This design was run with modified .lib files in place of the original ASAP7 PDK's. Gate delays, capacitances and power were changed (see the excerpt below), so these are not the results of the original ASAP7. The PDK's .lef, .gds and wire RC files are unchanged.

[src/rtl/add_seq_arbiter.sv]
// Two-requester arbiter feeding a byte-serial add/sub unit (one 8-bit slice per cycle).
// Define ADD_SEQ_ARB_RR_EN for round-robin grant; otherwise req0 has fixed priority.

module add8 #(
   parameter int n = 8
) (
   input  logic [n-1:0] a,
   input  logic [n-1:0] b,
   input  logic         cin,
   output logic [n-1:0] s,
   output logic         cout
);
   assign {cout, s} = {1'b0, a} + {1'b0, b} + {{n{1'b0}}, cin};
endmodule

module add_seq_arbiter #(
   parameter int WORDS = 4
) (
   input  logic                 clk,
   input  logic                 rst,
   input  logic                 req0_valid,
   output logic                 req0_ready,
   input  logic [8*WORDS-1:0]   req0_a,
   input  logic [8*WORDS-1:0]   req0_b,
   input  logic                 req0_sub,
   input  logic                 req1_valid,
   output logic                 req1_ready,
   input  logic [8*WORDS-1:0]   req1_a,
   input  logic [8*WORDS-1:0]   req1_b,
   input  logic                 req1_sub,
   output logic                 resp_valid,
   input  logic                 resp_ready,
   output logic                 resp_id,
   output logic [8*WORDS-1:0]   resp_sum,
   output logic                 resp_cout,
   output logic                 resp_ovf
);
   localparam int W  = 8*WORDS;
   localparam int IW = (WORDS > 1) ? $clog2(WORDS) : 1;
   localparam logic [IW-1:0] LAST = IW'(WORDS-1);

   typedef enum logic [1:0] {IDLE, RUN, DONE} state_t;

   state_t        state, state_nx;
   logic [W-1:0]  op_a, op_b;
   logic [IW-1:0] idx;
   logic          carry;
   logic [7:0]    s;
   logic          co;
   logic          gnt0, gnt1, acc;
   logic [W-1:0]  sel_a, sel_b;
   logic          sel_sub;

   // operands shift down one byte per slice, so the adder always sees bits [7:0]
   add8 #(.n(8)) u_add (
      .a    (op_a[7:0]),
      .b    (op_b[7:0]),
      .cin  (carry),
      .s    (s),
      .cout (co)
   );

`ifdef ADD_SEQ_ARB_RR_EN
   logic last;

   always_ff @(posedge clk) begin
      if (rst)
         last <= 1'b1;
      else if (acc)
         last <= gnt1;
   end

   assign gnt0 = req0_valid & (~req1_valid | last);
`else
   assign gnt0 = req0_valid;
`endif
   assign gnt1 = req1_valid & ~gnt0;

   assign req0_ready = ~rst & (state == IDLE) & gnt0;
   assign req1_ready = ~rst & (state == IDLE) & gnt1;
   assign acc        = req0_ready | req1_ready;
   assign resp_valid = (state == DONE);

   assign sel_a   = gnt0 ? req0_a   : req1_a;
   assign sel_b   = gnt0 ? req0_b   : req1_b;
   assign sel_sub = gnt0 ? req0_sub : req1_sub;

   always_comb begin
      state_nx = state;
      unique case (state)
         IDLE:    if (acc) state_nx = RUN;
         RUN:     if (idx == LAST) state_nx = DONE;
         DONE:    if (resp_ready) state_nx = IDLE;
         default: state_nx = IDLE;
      endcase
   end

   always_ff @(posedge clk) begin
      if (rst) begin
         state     <= IDLE;
         op_a      <= '0;
         op_b      <= '0;
         idx       <= '0;
         carry     <= 1'b0;
         resp_sum  <= '0;
         resp_cout <= 1'b0;
         resp_ovf  <= 1'b0;
         resp_id   <= 1'b0;
      end else begin
         state <= state_nx;
         unique case (state)
            IDLE: begin
               if (acc) begin
                  op_a    <= sel_a;
                  op_b    <= sel_sub ? ~sel_b : sel_b;
                  carry   <= sel_sub;
                  idx     <= '0;
                  resp_id <= gnt1;
               end
            end
            RUN: begin
               op_a  <= op_a >> 8;
               op_b  <= op_b >> 8;
               carry <= co;
               idx   <= idx + 1'b1;
               resp_sum[{idx, 3'b000} +: 8] <= s;
               if (idx == LAST) begin
                  resp_cout <= co;
                  resp_ovf  <= (op_a[7] == op_b[7]) && (s[7] != op_a[7]);
               end
            end
            default: ;
         endcase
      end
   end
endmodule

[config.mk]
export PLATFORM = asap7
export DESIGN_NAME = add_seq_arbiter
export DESIGN_NICKNAME = d
export VERILOG_FILES = /design/src/rtl/add_seq_arbiter.sv
export SDC_FILE = /design/constraint.sdc
export NUM_CORES = 1
export LEC_CHECK = 0
export ABC_CLOCK_PERIOD_IN_PS = 230
export BC_NLDM_LIB_FILES = /design/modified/asap7sc7p5t_AO_RVT_FF_nldm_211120.lib /design/modified/asap7sc7p5t_INVBUF_RVT_FF_nldm_220122.lib /design/modified/asap7sc7p5t_OA_RVT_FF_nldm_211120.lib /design/modified/asap7sc7p5t_SIMPLE_RVT_FF_nldm_211120.lib /design/modified/asap7sc7p5t_SEQ_RVT_FF_nldm_220123.lib
export BUFFER_PORTS_ARGS = -buffer_cell BUFx2_ASAP7_75t_R
export CAP_MARGIN = 10
export CORE_MARGIN = 3
export CORE_UTILIZATION = 40
export CORNER = BC
export DETAILED_ROUTE_END_ITERATION = 10
export PLACE_DENSITY = 0.63
export SLEW_MARGIN = 5
export SYNTH_ARGS = -nofsm -noshare
export SYNTH_HDL_FRONTEND = slang
export SYNTH_HIERARCHICAL = 1
export SYNTH_MINIMUM_KEEP_SIZE = 0
export SYNTH_SLANG_ARGS = --single-unit
[constraint.sdc]
# times in ps, capacitances in fF
create_clock -name clk -period 230 [get_ports clk]
set_input_delay 46 -clock clk [delete_from_list [all_inputs] [get_ports clk]]
set_output_delay 46 -clock clk [all_outputs]
set_load 2 [all_outputs]
[asap7_excerpts/config.mk]
# Some lines of asap7/config.mk
# The design's config.mk overrides what is set with ?=.
export DONT_USE_CELLS          = *x1p*_ASAP7* *xp*_ASAP7*
export DONT_USE_CELLS          += SDF* ICG*
export IO_PLACER_H             ?= M4
export IO_PLACER_V             ?= M5
export MIN_ROUTING_LAYER       ?= M2
export MIN_CLK_ROUTING_LAYER   ?= M4
export MAX_ROUTING_LAYER       ?= M7
[asap7_excerpts/tech.lef]
# Some lines of asap7/lef/asap7_tech_1x_201209.lef
LAYER M1
  TYPE ROUTING ;
  DIRECTION VERTICAL ;
  PITCH 0.036 ;
  WIDTH 0.018 ;
END M1
LAYER M2
  TYPE ROUTING ;
  DIRECTION HORIZONTAL ;
  WIDTH 0.018 ;
  PITCH 0.045 0.036 ;
END M2
LAYER M3
  TYPE ROUTING ;
  DIRECTION VERTICAL ;
  PITCH 0.036 ;
  WIDTH 0.018 ;
END M3
LAYER M4
  TYPE ROUTING ;
  DIRECTION HORIZONTAL ;
  PITCH 0.048 ;
  WIDTH 0.024 ;
END M4
LAYER M5
  TYPE ROUTING ;
  DIRECTION VERTICAL ;
  PITCH 0.048 ;
  WIDTH 0.024 ;
END M5
LAYER M6
  TYPE ROUTING ;
  DIRECTION HORIZONTAL ;
  PITCH 0.064 ;
  WIDTH 0.032 ;
END M6
LAYER M7
  TYPE ROUTING ;
  DIRECTION VERTICAL ;
  PITCH 0.064 ;
  WIDTH 0.032 ;
  TYPE ROUTING ;
  DIRECTION VERTICAL ;
END M7
# Some lines of asap7/lef/asap7sc7p5t_28_R_1x_220121a.lef
SITE asap7sc7p5t
  CLASS CORE ;
  SIZE 0.054 BY 0.270 ;
END asap7sc7p5t
[asap7_excerpts/setRC.tcl]
# Some lines of asap7/setRC.tcl
# kohm/um and fF/um, for estimates until the routed wires are extracted.
set_layer_rc -layer M2 -resistance 4.62311E-02 -capacitance 1.84542E-01
set_layer_rc -layer M3 -resistance 3.63251E-02 -capacitance 1.53955E-01
set_layer_rc -layer M4 -resistance 2.03083E-02 -capacitance 1.89434E-01
set_layer_rc -layer M5 -resistance 1.93005E-02 -capacitance 1.71593E-01
set_layer_rc -layer M6 -resistance 1.18619E-02 -capacitance 1.76146E-01
set_layer_rc -layer M7 -resistance 1.25311E-02 -capacitance 1.47030E-01
set_wire_rc -signal -resistance 3.23151E-02 -capacitance 1.73323E-01
set_wire_rc -clock -resistance 5.13971E-02 -capacitance 1.44549E-01
[asap7_excerpts/modified/cells.lib]
/* modified .lib: these are not the original PDK's values */
/* An excerpt, not the whole library; the values are the modified ones that the flow read. Cells:
   for some kinds of gate, the type with the most total area after synthesis of the first run. It
   also covers part of the worst setup path after layout of the first run. Delay tables are given
   for some arcs of that path, cut to the rows and columns near its slews and loads. The other
   tables are samples, cut to their first index points. Units and nominal conditions, the same in
   each file, are given once. Other cells, attributes and tables are omitted. */
/* /design/modified/asap7sc7p5t_AO_RVT_FF_nldm_211120.lib (modified) */
library (asap7sc7p5t_AO_RVT_FF_nldm_211120) {
  delay_model : table_lookup;
  capacitive_load_unit (1,ff);
  leakage_power_unit : "1pW";
  time_unit : "1ps";
  voltage_unit : "1V";
  input_threshold_pct_fall : 50;
  input_threshold_pct_rise : 50;
  nom_voltage : 0.77;
  output_threshold_pct_fall : 50;
  output_threshold_pct_rise : 50;
  slew_lower_threshold_pct_fall : 10;
  slew_lower_threshold_pct_rise : 10;
  slew_upper_threshold_pct_fall : 90;
  slew_upper_threshold_pct_rise : 90;
  lu_table_template (delay_template_7x7_x1) {
    variable_1 : input_net_transition;
    variable_2 : total_output_net_capacitance;
  }
  power_lut_template (power_template_7x7_x1) {
    variable_1 : input_transition_time;
    variable_2 : total_output_net_capacitance;
  }
  cell (AO221x1_ASAP7_75t_R) {
    area : 0.1458;
    leakage_power () {
      value : 174.677;
    }
    pin (Y) {
      direction : output;
      function : "(A1 * A2) + (B1 * B2) + (C)";
      timing () {
        related_pin : "A1";
        timing_sense : positive_unate;
        timing_type : combinational;
        cell_rise (delay_template_7x7_x1) {
          index_1 ("5, 10, 20");
          index_2 ("0.72, 1.44");
          values ( \
            "14.7226, 16.612", \
            "15.7125, 17.6044", \
            "17.9574, 19.842" \
          );
        }
      }
      internal_power () {
        related_pin : "C";
        when : "(!A1 * !A2 * !B1 * !B2)";
        rise_power (power_template_7x7_x1) {
          index_1 ("5, 10");
          index_2 ("0.72, 1.44");
          values ( \
            "0.13626, 0.141719", \
            "0.132263, 0.137466" \
          );
        }
      }
    }
    pin (A1) {
      direction : input;
      capacitance : 0.59257;
    }
    pin (A2) {
      direction : input;
      capacitance : 0.55394;
    }
    pin (B1) {
      direction : input;
      capacitance : 0.644592;
    }
    pin (B2) {
      direction : input;
      capacitance : 0.607472;
    }
    pin (C) {
      direction : input;
      capacitance : 0.603886;
    }
  }
}
/* /design/modified/asap7sc7p5t_INVBUF_RVT_FF_nldm_220122.lib (modified) */
library (asap7sc7p5t_INVBUF_RVT_FF_nldm_211120) {
  lu_table_template (delay_template_7x7_x1) {
    variable_1 : input_net_transition;
    variable_2 : total_output_net_capacitance;
  }
  cell (BUFx2_ASAP7_75t_R) {
    area : 0.0729;
    leakage_power () {
      value : 164.39;
    }
    pin (Y) {
      direction : output;
      function : "A";
      timing () {
        related_pin : "A";
        timing_sense : positive_unate;
        timing_type : combinational;
        cell_rise (delay_template_7x7_x1) {
          index_1 ("10, 20, 40");
          index_2 ("1.44, 2.88");
          values ( \
            "14.8063, 17.1824", \
            "17.6209, 19.9822", \
            "21.4422, 23.8795" \
          );
        }
      }
    }
    pin (A) {
      direction : input;
      capacitance : 0.519338;
    }
  }
  cell (BUFx6f_ASAP7_75t_R) {
    area : 0.1458;
    pin (Y) {
      direction : output;
      function : "A";
      timing () {
        related_pin : "A";
        timing_sense : positive_unate;
        timing_type : combinational;
        cell_rise (delay_template_7x7_x1) {
          index_1 ("10, 20");
          index_2 ("2.88, 5.76");
          values ( \
            "13.1379, 14.8787", \
            "15.7491, 17.5101" \
          );
        }
      }
    }
    pin (A) {
      direction : input;
      capacitance : 1.19984;
    }
  }
  cell (INVx1_ASAP7_75t_R) {
    area : 0.04374;
    leakage_power () {
      value : 53.4906;
    }
    pin (Y) {
      direction : output;
      function : "!A";
      timing () {
        related_pin : "A";
        timing_sense : negative_unate;
        timing_type : combinational;
        cell_rise (delay_template_7x7_x1) {
          index_1 ("5, 10, 20");
          index_2 ("0.72, 1.44");
          values ( \
            "3.75808, 5.18704", \
            "4.82754, 6.40386", \
            "6.34103, 8.43486" \
          );
        }
      }
    }
    pin (A) {
      direction : input;
      capacitance : 0.567484;
    }
  }
}
/* /design/modified/asap7sc7p5t_OA_RVT_FF_nldm_211120.lib (modified) */
library (asap7sc7p5t_OA_RVT_FF_nldm_211120) {
  lu_table_template (delay_template_7x7_x1) {
    variable_1 : input_net_transition;
    variable_2 : total_output_net_capacitance;
  }
  cell (OA211x2_ASAP7_75t_R) {
    area : 0.11664;
    leakage_power () {
      value : 225.233;
    }
    pin (Y) {
      direction : output;
      function : "(A1 * B * C) + (A2 * B * C)";
      timing () {
        related_pin : "A1";
        timing_sense : positive_unate;
        timing_type : combinational;
        cell_rise (delay_template_7x7_x1) {
          index_1 ("5, 10");
          index_2 ("1.44, 2.88");
          values ( \
            "13.5513, 15.5704", \
            "14.5451, 16.4972" \
          );
        }
      }
    }
    pin (A1) {
      direction : input;
      capacitance : 0.600694;
    }
    pin (A2) {
      direction : input;
      capacitance : 0.633165;
    }
    pin (B) {
      direction : input;
      capacitance : 0.485089;
    }
    pin (C) {
      direction : input;
      capacitance : 0.49646;
    }
  }
}
/* /design/modified/asap7sc7p5t_SIMPLE_RVT_FF_nldm_211120.lib (modified) */
library (asap7sc7p5t_SIMPLE_RVT_FF_nldm_250407) {
  lu_table_template (delay_template_7x7) {
    variable_1 : input_net_transition;
    variable_2 : total_output_net_capacitance;
  }
  power_lut_template (power_template_7x7) {
    variable_1 : input_transition_time;
    variable_2 : total_output_net_capacitance;
  }
  cell (AND2x2_ASAP7_75t_R) {
    area : 0.08748;
    cell_leakage_power : 222.076;
    leakage_power () {
      value : 222.076;
    }
    pin (Y) {
      direction : output;
      function : "(A * B)";
      internal_power () {
        related_pin : "B";
        rise_power (power_template_7x7) {
          index_1 ("5, 10, 20");
          index_2 ("1.44, 2.88, 5.76");
          values ( \
            "0.571699, 0.59079, 0.609166", \
            "0.563055, 0.579742, 0.599977", \
            "0.552175, 0.562497, 0.584171" \
          );
        }
      }
    }
    pin (A) {
      direction : input;
      capacitance : 0.672977;
    }
    pin (B) {
      direction : input;
      capacitance : 0.686643;
    }
  }
  cell (AND3x1_ASAP7_75t_R) {
    area : 0.08748;
    pin (Y) {
      direction : output;
      function : "(A * B * C)";
      timing () {
        related_pin : "B";
        timing_sense : positive_unate;
        timing_type : combinational;
        cell_rise (delay_template_7x7) {
          index_1 ("5, 10, 20");
          index_2 ("1.44, 2.88");
          values ( \
            "17.0518, 20.9668", \
            "17.8777, 21.7966", \
            "19.5278, 23.4546" \
          );
        }
      }
      timing () {
        related_pin : "C";
        timing_sense : positive_unate;
        timing_type : combinational;
        cell_rise (delay_template_7x7) {
          index_1 ("10, 20, 40");
          index_2 ("0.72, 1.44");
          values ( \
            "15.6675, 17.9558", \
            "16.7223, 19.0182", \
            "18.2421, 20.6022" \
          );
        }
      }
    }
    pin (A) {
      direction : input;
      capacitance : 0.777453;
    }
    pin (B) {
      direction : input;
      capacitance : 0.728812;
    }
    pin (C) {
      direction : input;
      capacitance : 0.768046;
    }
  }
  cell (MAJx2_ASAP7_75t_R) {
    area : 0.13122;
    cell_leakage_power : 328.31;
    leakage_power () {
      value : 328.31;
    }
    pin (Y) {
      direction : output;
      function : "(A * B) + (A * C) + (B * C)";
      timing () {
        related_pin : "A";
        timing_sense : positive_unate;
        timing_type : combinational;
        cell_rise (delay_template_7x7) {
          index_1 ("5, 10");
          index_2 ("1.44, 2.88, 5.76");
          values ( \
            "9.88002, 11.4086, 14.0235", \
            "10.7387, 12.2649, 14.8735" \
          );
        }
      }
    }
    pin (A) {
      direction : input;
      capacitance : 0.554475;
    }
    pin (B) {
      direction : input;
      capacitance : 1.05059;
    }
    pin (C) {
      direction : input;
      capacitance : 0.90473;
    }
  }
  cell (NAND2x1_ASAP7_75t_R) {
    area : 0.08748;
    cell_leakage_power : 97.8506;
    leakage_power () {
      value : 97.8506;
    }
    pin (Y) {
      direction : output;
      function : "(!A) + (!B)";
      timing () {
        related_pin : "A";
        timing_sense : negative_unate;
        timing_type : combinational;
        cell_rise (delay_template_7x7) {
          index_1 ("5, 10");
          index_2 ("0.72, 1.44");
          values ( \
            "8.37534, 10.5378", \
            "10.1455, 12.3209" \
          );
        }
      }
    }
    pin (A) {
      direction : input;
      capacitance : 1.04661;
    }
    pin (B) {
      direction : input;
      capacitance : 1.04813;
    }
  }
  cell (NOR2x1_ASAP7_75t_R) {
    area : 0.08748;
    cell_leakage_power : 101.379;
    leakage_power () {
      value : 101.379;
    }
    pin (Y) {
      direction : output;
      function : "(!A * !B)";
      timing () {
        related_pin : "A";
        timing_sense : negative_unate;
        timing_type : combinational;
        cell_rise (delay_template_7x7) {
          index_1 ("5, 10");
          index_2 ("0.72, 1.44");
          values ( \
            "6.58985, 8.42458", \
            "7.77353, 9.66682" \
          );
        }
      }
    }
    pin (A) {
      direction : input;
      capacitance : 1.00228;
    }
    pin (B) {
      direction : input;
      capacitance : 1.01585;
    }
  }
  cell (OR3x1_ASAP7_75t_R) {
    area : 0.08748;
    cell_leakage_power : 141.973;
    leakage_power () {
      value : 141.973;
    }
    pin (Y) {
      direction : output;
      function : "(A) + (B) + (C)";
      timing () {
        related_pin : "A";
        timing_sense : positive_unate;
        timing_type : combinational;
        cell_rise (delay_template_7x7) {
          index_1 ("5, 10");
          index_2 ("0.72, 1.44");
          values ( \
            "8.38785, 10.1355", \
            "9.56945, 11.3193" \
          );
        }
      }
    }
    pin (A) {
      direction : input;
      capacitance : 0.529493;
    }
    pin (B) {
      direction : input;
      capacitance : 0.496681;
    }
    pin (C) {
      direction : input;
      capacitance : 0.523477;
    }
  }
  cell (XNOR2x2_ASAP7_75t_R) {
    area : 0.16038;
    cell_leakage_power : 280.944;
    leakage_power () {
      value : 280.944;
    }
    pin (Y) {
      direction : output;
      function : "(A * B) + (!A * !B)";
      timing () {
        related_pin : "A";
        timing_sense : non_unate;
        timing_type : combinational;
        cell_rise (delay_template_7x7) {
          index_1 ("5, 10");
          index_2 ("1.44, 2.88, 5.76");
          values ( \
            "14.1, 15.6418, 18.41", \
            "14.8857, 16.4312, 19.1965" \
          );
        }
      }
    }
    pin (A) {
      direction : input;
      capacitance : 1.02813;
    }
    pin (B) {
      direction : input;
      capacitance : 0.963623;
    }
  }
}
/* /design/modified/asap7sc7p5t_SEQ_RVT_FF_nldm_220123.lib (modified) */
library (asap7sc7p5t_SEQ_RVT_FF_nldm_220123) {
  lu_table_template (delay_template_7x7) {
    variable_1 : input_net_transition;
    variable_2 : total_output_net_capacitance;
  }
  power_lut_template (passive_power_template_7x1) {
    variable_1 : input_transition_time;
  }
  cell (DFFHQNx1_ASAP7_75t_R) {
    area : 0.2916;
    leakage_power () {
      value : 314.959;
    }
    pin (QN) {
      direction : output;
      function : "IQN";
    }
    pin (CLK) {
      direction : input;
      capacitance : 0.51157;
      internal_power () {
        when : "(!D * !QN)";
        fall_power (passive_power_template_7x1) {
          index_1 ("5, 10, 20");
          values ( \
            "1.24089, 1.23088, 1.22196" \
          );
        }
      }
    }
    pin (D) {
      direction : input;
      capacitance : 0.608923;
    }
    ff (IQN,IQNN) {
      clocked_on : "CLK";
      next_state : "!D";
    }
  }
  cell (DFFHQNx2_ASAP7_75t_R) {
    area : 0.30618;
    pin (QN) {
      direction : output;
      function : "IQN";
      timing () {
        related_pin : "CLK";
        timing_sense : non_unate;
        timing_type : rising_edge;
        cell_rise (delay_template_7x7) {
          index_1 ("10, 20, 40, 80");
          index_2 ("1.44, 2.88");
          values ( \
            "41.3483, 45.2392", \
            "43.962, 47.8524", \
            "47.7551, 51.6526", \
            "52.646, 56.5367" \
          );
        }
      }
    }
    pin (CLK) {
      direction : input;
      capacitance : 0.51152;
    }
    pin (D) {
      direction : input;
      capacitance : 0.609122;
    }
    ff (IQN,IQNN) {
      clocked_on : "CLK";
      next_state : "!D";
    }
  }
}
The following results are with the modified .lib, not the original.
# Cells and area after synthesis of the first run, for the excerpt's cell types

Instances and area:

| cell type        | number | area (um^2) |
|---|---|---|
| DFFHQNx1         | 104    | 30.326 |
| AO221x1          | 48     | 6.998 |
| AND2x2           | 72     | 6.299 |
| XNOR2x2          | 34     | 5.453 |
| NAND2x1          | 58     | 5.074 |
| OA211x2          | 42     | 4.899 |
| NOR2x1           | 50     | 4.374 |
| BUFx2            | 44     | 3.208 |
| INVx1            | 62     | 2.712 |
| AND3x1           | 23     | 2.012 |
| MAJx2            | 7      | 0.919 |
| OR3x1            | 6      | 0.525 |
| BUFx6f           | 3      | 0.437 |
| other types (21) | 161    | 17.350 |
| total            | 714    | 90.586 |

# Worst setup path after layout of the first run, arc by arc

Extracted parasitics: loads include the wires, and delays are computed at the effective capacitance, not at the whole load.

Path type: reg2out
Clock arrival at the launching flip-flop: 50.5 ps

Arcs:

| cell type | timing arc | edges        | wire delay to the input (ps) | input transition (ps) | fanout | load (fF) | cell delay (ps) |
|---|---|---|---|---|---|---|---|
| DFFHQNx2  | CLK -> QN  | rise -> rise | 0.0                          | 22.9                  | 2      | 2.62      | 47.6 |
| BUFx6f    | A -> Y     | rise -> rise | 0.3                          | 19.5                  | 5      | 5.60      | 17.1 |
| AND3x1    | B -> Y     | rise -> rise | 0.7                          | 9.9                   | 2      | 1.60      | 18.3 |
| AND3x1    | C -> Y     | rise -> rise | 0.1                          | 12.7                  | 2      | 1.37      | 17.9 |
| BUFx2     | A -> Y     | rise -> rise | 0.2                          | 11.6                  | 1      | 2.51      | 16.9 |

Arrival time: 169.9 ps
Required time: 184.0 ps
Slack: 14.1 ps

The following results are with the modified .lib, not the original.
==> reports/qor.txt, run 1 <==
Post-Syn Nets -> 851
Minimum clock period after layout -> 216 ps
CTS Buffer Depth -> 2
Slew margin rel. -> 65.6%
Drt pass-1 iters -> 4
Vias per cell -> 7.00
Asr flop ratio synth -> 0%
Largest net degree at the start of global routing -> 53
M4 routed WL -> 359 um
Main synth FF type -> DFFHQNx1
Post-Route WL -> 2300 um
Synth cell types -> 34
Fin. Hold Viols -> 0
Post-synthesis sequential area ratio -> 33.5%
Cell repeated most along the worst path -> AND3x1
Crit share post-route -> 93.9%
Root buffer cell -> BUFx4
# H-tree levels -> 3
Compound-cell area share of the yosys netlist -> 25.6%
CTS clock-pin slew for the worst setup and hold paths -> 23 ps
Synthesized area -> 90.6 um2
Clk sinks -> 104
Max stage delay on crit path -> 48 ps
Input/output buffers -> 172
Worst setup EP type -> output pin
XOR/XNOR share of the synthesized area -> 7.61%
Worst reg2reg path startpoint -> state[1]$_SDFFE_PP0P_
Setup violators final -> 0
# DRC -> 0
WP data arrival -> 170 ps
Core area -> 219 um2
Worst min path class -> in2reg
Critical path startpoint category -> flop
Synth warn -> 33
Worst-Margin Slew -> 110 ps
Tot GR Track Use -> 6.08%
Hold EP -> state[1]$_SDFFE_PP0P_
Status -> completed
WHS Path Cells -> 3
Placement row count -> 54
Remaining global-route overflow -> 0
CP max FO -> 5
Post-synthesis adder-cell area fraction -> 1.46%
Commonest non-fill, non-tap cell in the layout -> BUFx2
Largest family of logic cells by synthesized area -> compound AO/OA/AOI/OAI gates
TritonCTS Buffers -> 9
Clk Latency, worst-skew pair -> 51 ps
Total power per unit cell area -> 22200 nW/um2
Die Ht -> 21.0 um
Layout area overhead -> 16.6%
Setup TNS -> 0 ps
RSZ-0062 raised after global routing -> no
Starting density of the core -> 41.4%
Share of cells above drive strength 1 -> 46.9%
Max-slew violations -> 0
Syn_area_per_cell -> 0.127 um2
Setup CP Type -> reg2out
Antenna diode count -> 0
CTS tree -> built
M3 wire length -> 941 um
Routability cong. -> 0.536
Commonest non-fill, non-tap cells in the layout -> BUFx2, DFFHQNx1, AND2x2
First-pass GRT wire length -> 3390 um
Vias in the first global route -> 6144
Placed wire-length estimate -> 1810 um
Via count -> 6815
Min-delay src -> resp_ready
Die Area -> 443 um2
LEAKAGE -> 138 nW
Critical path's slowest cell -> DFFHQNx2
# IOs -> 173
Antenna Nets Post-Route -> 0
Nets -> 997
Reg2Reg Depth -> 5
Post-synthesis simple-gate area fraction -> 23.0%
Layout Skew -> 3.57 ps
Worst VDD drop -> 5.98 mV
DRT M2 WL -> 778 um
Flop2flop setup slack -> 35 ps
RR Endpoint -> op_a[4]$_SDFFE_PP0P_
# Max-Cap Violations -> 0
Die X -> 21.0 um
#FFs+latches synth -> 104
Hold WS -> 8.39 ps
Synth Instances -> 714
Drt wl/cell -> 2.37 um
Fmax -> 4.63 GHz
CP required -> 184 ps
First-iteration detailed-routing DRC count -> 300
Crit-path cells -> BUFx6f -> AND3x1 -> AND3x1 -> BUFx2
==> registers in the layout (all words and copies together), names as in the netlist <==
name and cells:
state 2, resp_id 1, carry 1, resp_cout 1, resp_sum 32, op_b 32, op_a 32, resp_ovf 1
idx 2
==> per-stage QoR <==
step / instance area (um2) / utilization [%] / total power [mW] / setup WS (ps) / std cells
2_1_floorplan: 90.6 / - / 1.88 / 52.6 / 714
3_3_place_gp: 103 / 47.3 / 1.99 / 34.8 / 954
3_5_place_dp: 103 / 47.3 / 2.00 / 33.6 / 954
4_1_cts: 106 / 48.3 / 2.36 / 12.1 / 973
5_1_grt: 106 / 48.3 / 2.40 / 7.66 / 973
6_report: 106 / 48.3 / 2.34 / 14.1 / 973
==> final cells by class <==
cell class	instances	area, um2
repair buffers	200	15.3
clock inverters	4	0.569
fillers	1163	113
clock buffers	12	1.27
flip-flops and latches	104	30.4
multi-input cells	482	52.3
well taps	108	3.15
inverters	63	2.77
==> critical path, delay by kind of cell (launching register included) <==
family / cells / cell delay (ps)
buffers and inverters: 2 / 34
DFF: 1 / 48
and+or+nand+nor: 2 / 36
==> worst max-delay path by stage <==
stage / from / end / slack, ps / cells past startpoint
after CTS: state[0]$_SDFFE_PP0P_ / req1_ready / 12 / 4
after global placement: req0_valid / req0_ready / 35 / 4
final: state[0]$_SDFFE_PP0P_ / req1_ready / 14 / 4
after global routing: state[0]$_SDFFE_PP0P_ / req1_ready / 8 / 4
after floorplan: op_a[5]$_SDFFE_PP0P_ / resp_ovf$_SDFFE_PP0P_ / 53 / 10
after detailed placement: req0_valid / req0_ready / 34 / 4
==> cells by family after synthesis <==
kind of cell	Yosys count
simple gates	232
xor+xnor	43
flops	104
buf+inv	128
compound gates	198
fa+ha+maj	9
==> synthesized netlist by cell type, drive strengths merged (10+ instances only) <==
master  number  share of area (%)
OA21        15                1.7
NOR2        51                5.0
AO221       48                7.7
AND2        73                7.1
XNOR2       34                6.0
AND3        24                2.3
AO21        44                4.2
INV         63                3.1
NAND2       59                5.8
DFFHQN     104                 33
BUF         65                5.8
AO32        25                3.2
OA211       42                5.4
AND4        10                1.1
AOI21       12                1.5
==> where the power goes <==
group	total (mW)	switching, mW	internal [mW]	leakage, nW
clock network	0.398	0.231	0.166	2.24
registers	1.34	0.0343	1.31	35.5
logic	0.603	0.245	0.357	100
==> routing by layer <==
| metal | GRT usage [%] | vias up |
|---|---|---|
| M6 | 0 | 0 |
| M1 | - | 2769 |
| M7 | 0 | - |
| M3 | 10.3 | 411 |
| M2 | 11.8 | 3517 |
| M4 | 4.59 | 116 |
| M5 | 3.57 | 2 |
==> timing repair <==
item,in CTS,in global routing
resized for setup,1,0
setup buffers,3,0
endpoints found under the setup margin,2,0
hold buffers,0,0
endpoints found under the hold margin,0,0
Note: power is estimated with default switching activity, not from simulation.
==> run 2, diff against run 1 <==
==> constraint.sdc (replaced) <==
# times in ps, capacitances in fF
create_clock -name clk -period 230 [get_ports clk]
set_input_delay 46 -clock clk [delete_from_list [all_inputs] [get_ports clk]]
set_output_delay 46 -clock clk [all_outputs]
set_load 10 [all_outputs]
The following results are with the modified .lib, not the original.
==> reports/qor.txt, run 2 (synthesis results as in run 1) <==
Setup violators final -> 0
Clk Latency, worst-skew pair -> 52 ps
Antenna diode count -> 0
Remaining global-route overflow -> 0
Largest net degree at the start of global routing -> 65
Worst VDD drop -> 5.79 mV
Antenna Nets Post-Route -> 0
WP data arrival -> 176 ps
Worst min path class -> in2reg
First-iteration detailed-routing DRC count -> 281
Status -> completed
Minimum clock period after layout -> 222 ps
Die Area -> 443 um2
Crit share post-route -> 96.4%
Crit. Startpoint -> state[1]$_SDFFE_PP0P_
Fin. Hold Viols -> 0
WHS Path Cells -> 3
Die X -> 21.0 um
CP max FO -> 3
Clk sinks -> 104
# IOs -> 173
Setup ws final -> 8.37 ps
Input/output buffers -> 172
Max-slew violations -> 0
Tot GR Track Use -> 6.11%
CTS tree -> built
Hold EP -> state[1]$_SDFFE_PP0P_
Via count -> 6812
Layout Skew -> 4.17 ps
Min-delay src -> resp_ready
Slew margin rel. -> 70.7%
Die Ht -> 21.0 um
Starting density of the core -> 41.4%
# H-tree levels -> 3
Placement row count -> 54
TritonCTS Buffers -> 9
DRT M2 WL -> 791 um
RSZ-0062 raised after global routing -> no
Layout area overhead -> 17.3%
Commonest non-fill, non-tap cell in the layout -> BUFx2
# DRC -> 0
RR Endpoint -> op_a[21]$_SDFFE_PP0P_
Root buffer cell -> BUFx4
Core area -> 219 um2
Critical path startpoint category -> flop
First-pass GRT wire length -> 3410 um
Vias in the first global route -> 6322
Reg2Reg Depth -> 5
Setup TNS -> 0 ps
# Max-Cap Violations -> 0
Hold WS -> 10.2 ps
Vias per cell -> 6.99
Setup CP Type -> reg2out
LEAKAGE -> 139 nW
Flop2flop setup slack -> 30 ps
Share of cells above drive strength 1 -> 47.0%
CP required -> 184 ps
Total power per unit cell area -> 22300 nW/um2
Nets -> 999
CTS clock-pin slew for the worst setup and hold paths -> 22 ps
CTS Buffer Depth -> 2
Post-CTS Hold Buffers -> 0
Fmax -> 4.51 GHz
Post-place setup slack -> 40.6 ps
Worst setup EP type -> output pin
Worst-Margin Slew -> 93.8 ps
Post-Route WL -> 2320 um
Worst reg2reg path startpoint -> state[1]$_SDFFE_PP0P_
Largest regs -> op_a x32, op_b x32, resp_sum x32
Drt pass-1 iters -> 4
Routability cong. -> 0.536
M3 wire length -> 965 um
Drt wl/cell -> 2.38 um
M4 routed WL -> 339 um
Commonest non-fill, non-tap cells in the layout -> BUFx2, DFFHQNx1, AND2x2
Placed wire-length estimate -> 1840 um
==> run 2: metal layers <==
metal  global-route usage, %  up-vias
M7                         0        -
M1                         -     2772
M2                      11.4     3541
M6                         0        0
M4                      4.73      120
M5                      3.66        4
M3                      10.6      375
==> run 2: worst max-delay path by stage <==
| stage | endpoint | slack (ps) | depth (start not counted) |
|---|---|---|---|
| floorplan | req1_ready | 37 | 5 |
| global placement | op_b[11]$_SDFFE_PP0P_ | 40 | 4 |
| detailed placement | op_b[11]$_SDFFE_PP0P_ | 41 | 4 |
| CTS | req0_ready | 0.3 | 3 |
| global route | req1_ready | 1 | 4 |
| finish | req1_ready | 8 | 4 |
==> run 2: final cells by class <==
class / count / area [um2]
Tap cell: 108 / 3.15
Clock buffer: 10 / 1.04
Multi-Input combinational cell: 482 / 52.3
Sequential cell: 104 / 30.4
Clock inverter: 5 / 0.962
Fill cell: 1211 / 113
Inverter: 63 / 2.77
Timing Repair Buffer: 202 / 15.7
==> run 2: per-stage QoR <==
step | util (%) | total power [mW] | area (um2) | std cells
3_3_place_gp | 47.4 | 2.02 | 104 | 954
4_1_cts | 48.4 | 2.37 | 106 | 972
3_5_place_dp | 47.4 | 2.02 | 104 | 954
6_report | 48.5 | 2.36 | 106 | 974
5_1_grt | 48.5 | 2.42 | 106 | 974
2_1_floorplan | - | 1.91 | 90.6 | 714
==> run 2: power breakdown <==
| group | switching [mW] | leakage, nW | internal [mW] |
|---|---|---|---|
| sequential | 0.0346 | 35.5 | 1.31 |
| combinational | 0.273 | 101 | 0.361 |
| clock | 0.239 | 2.19 | 0.149 |
==> run 2: critical path: stages, from the launching register on <==
cell and delay, ps:
DFFHQNx2 48, BUFx6f 16, AND3x1 18, AND3x1 18, BUFx3 23
==> run 2: what timing repair did <==
item                                    4_1_cts  5_1_grt
cloned                                        0        0
setup buffers                                 3        2
endpoints found under the setup margin        2        3
resized for setup                             1        3
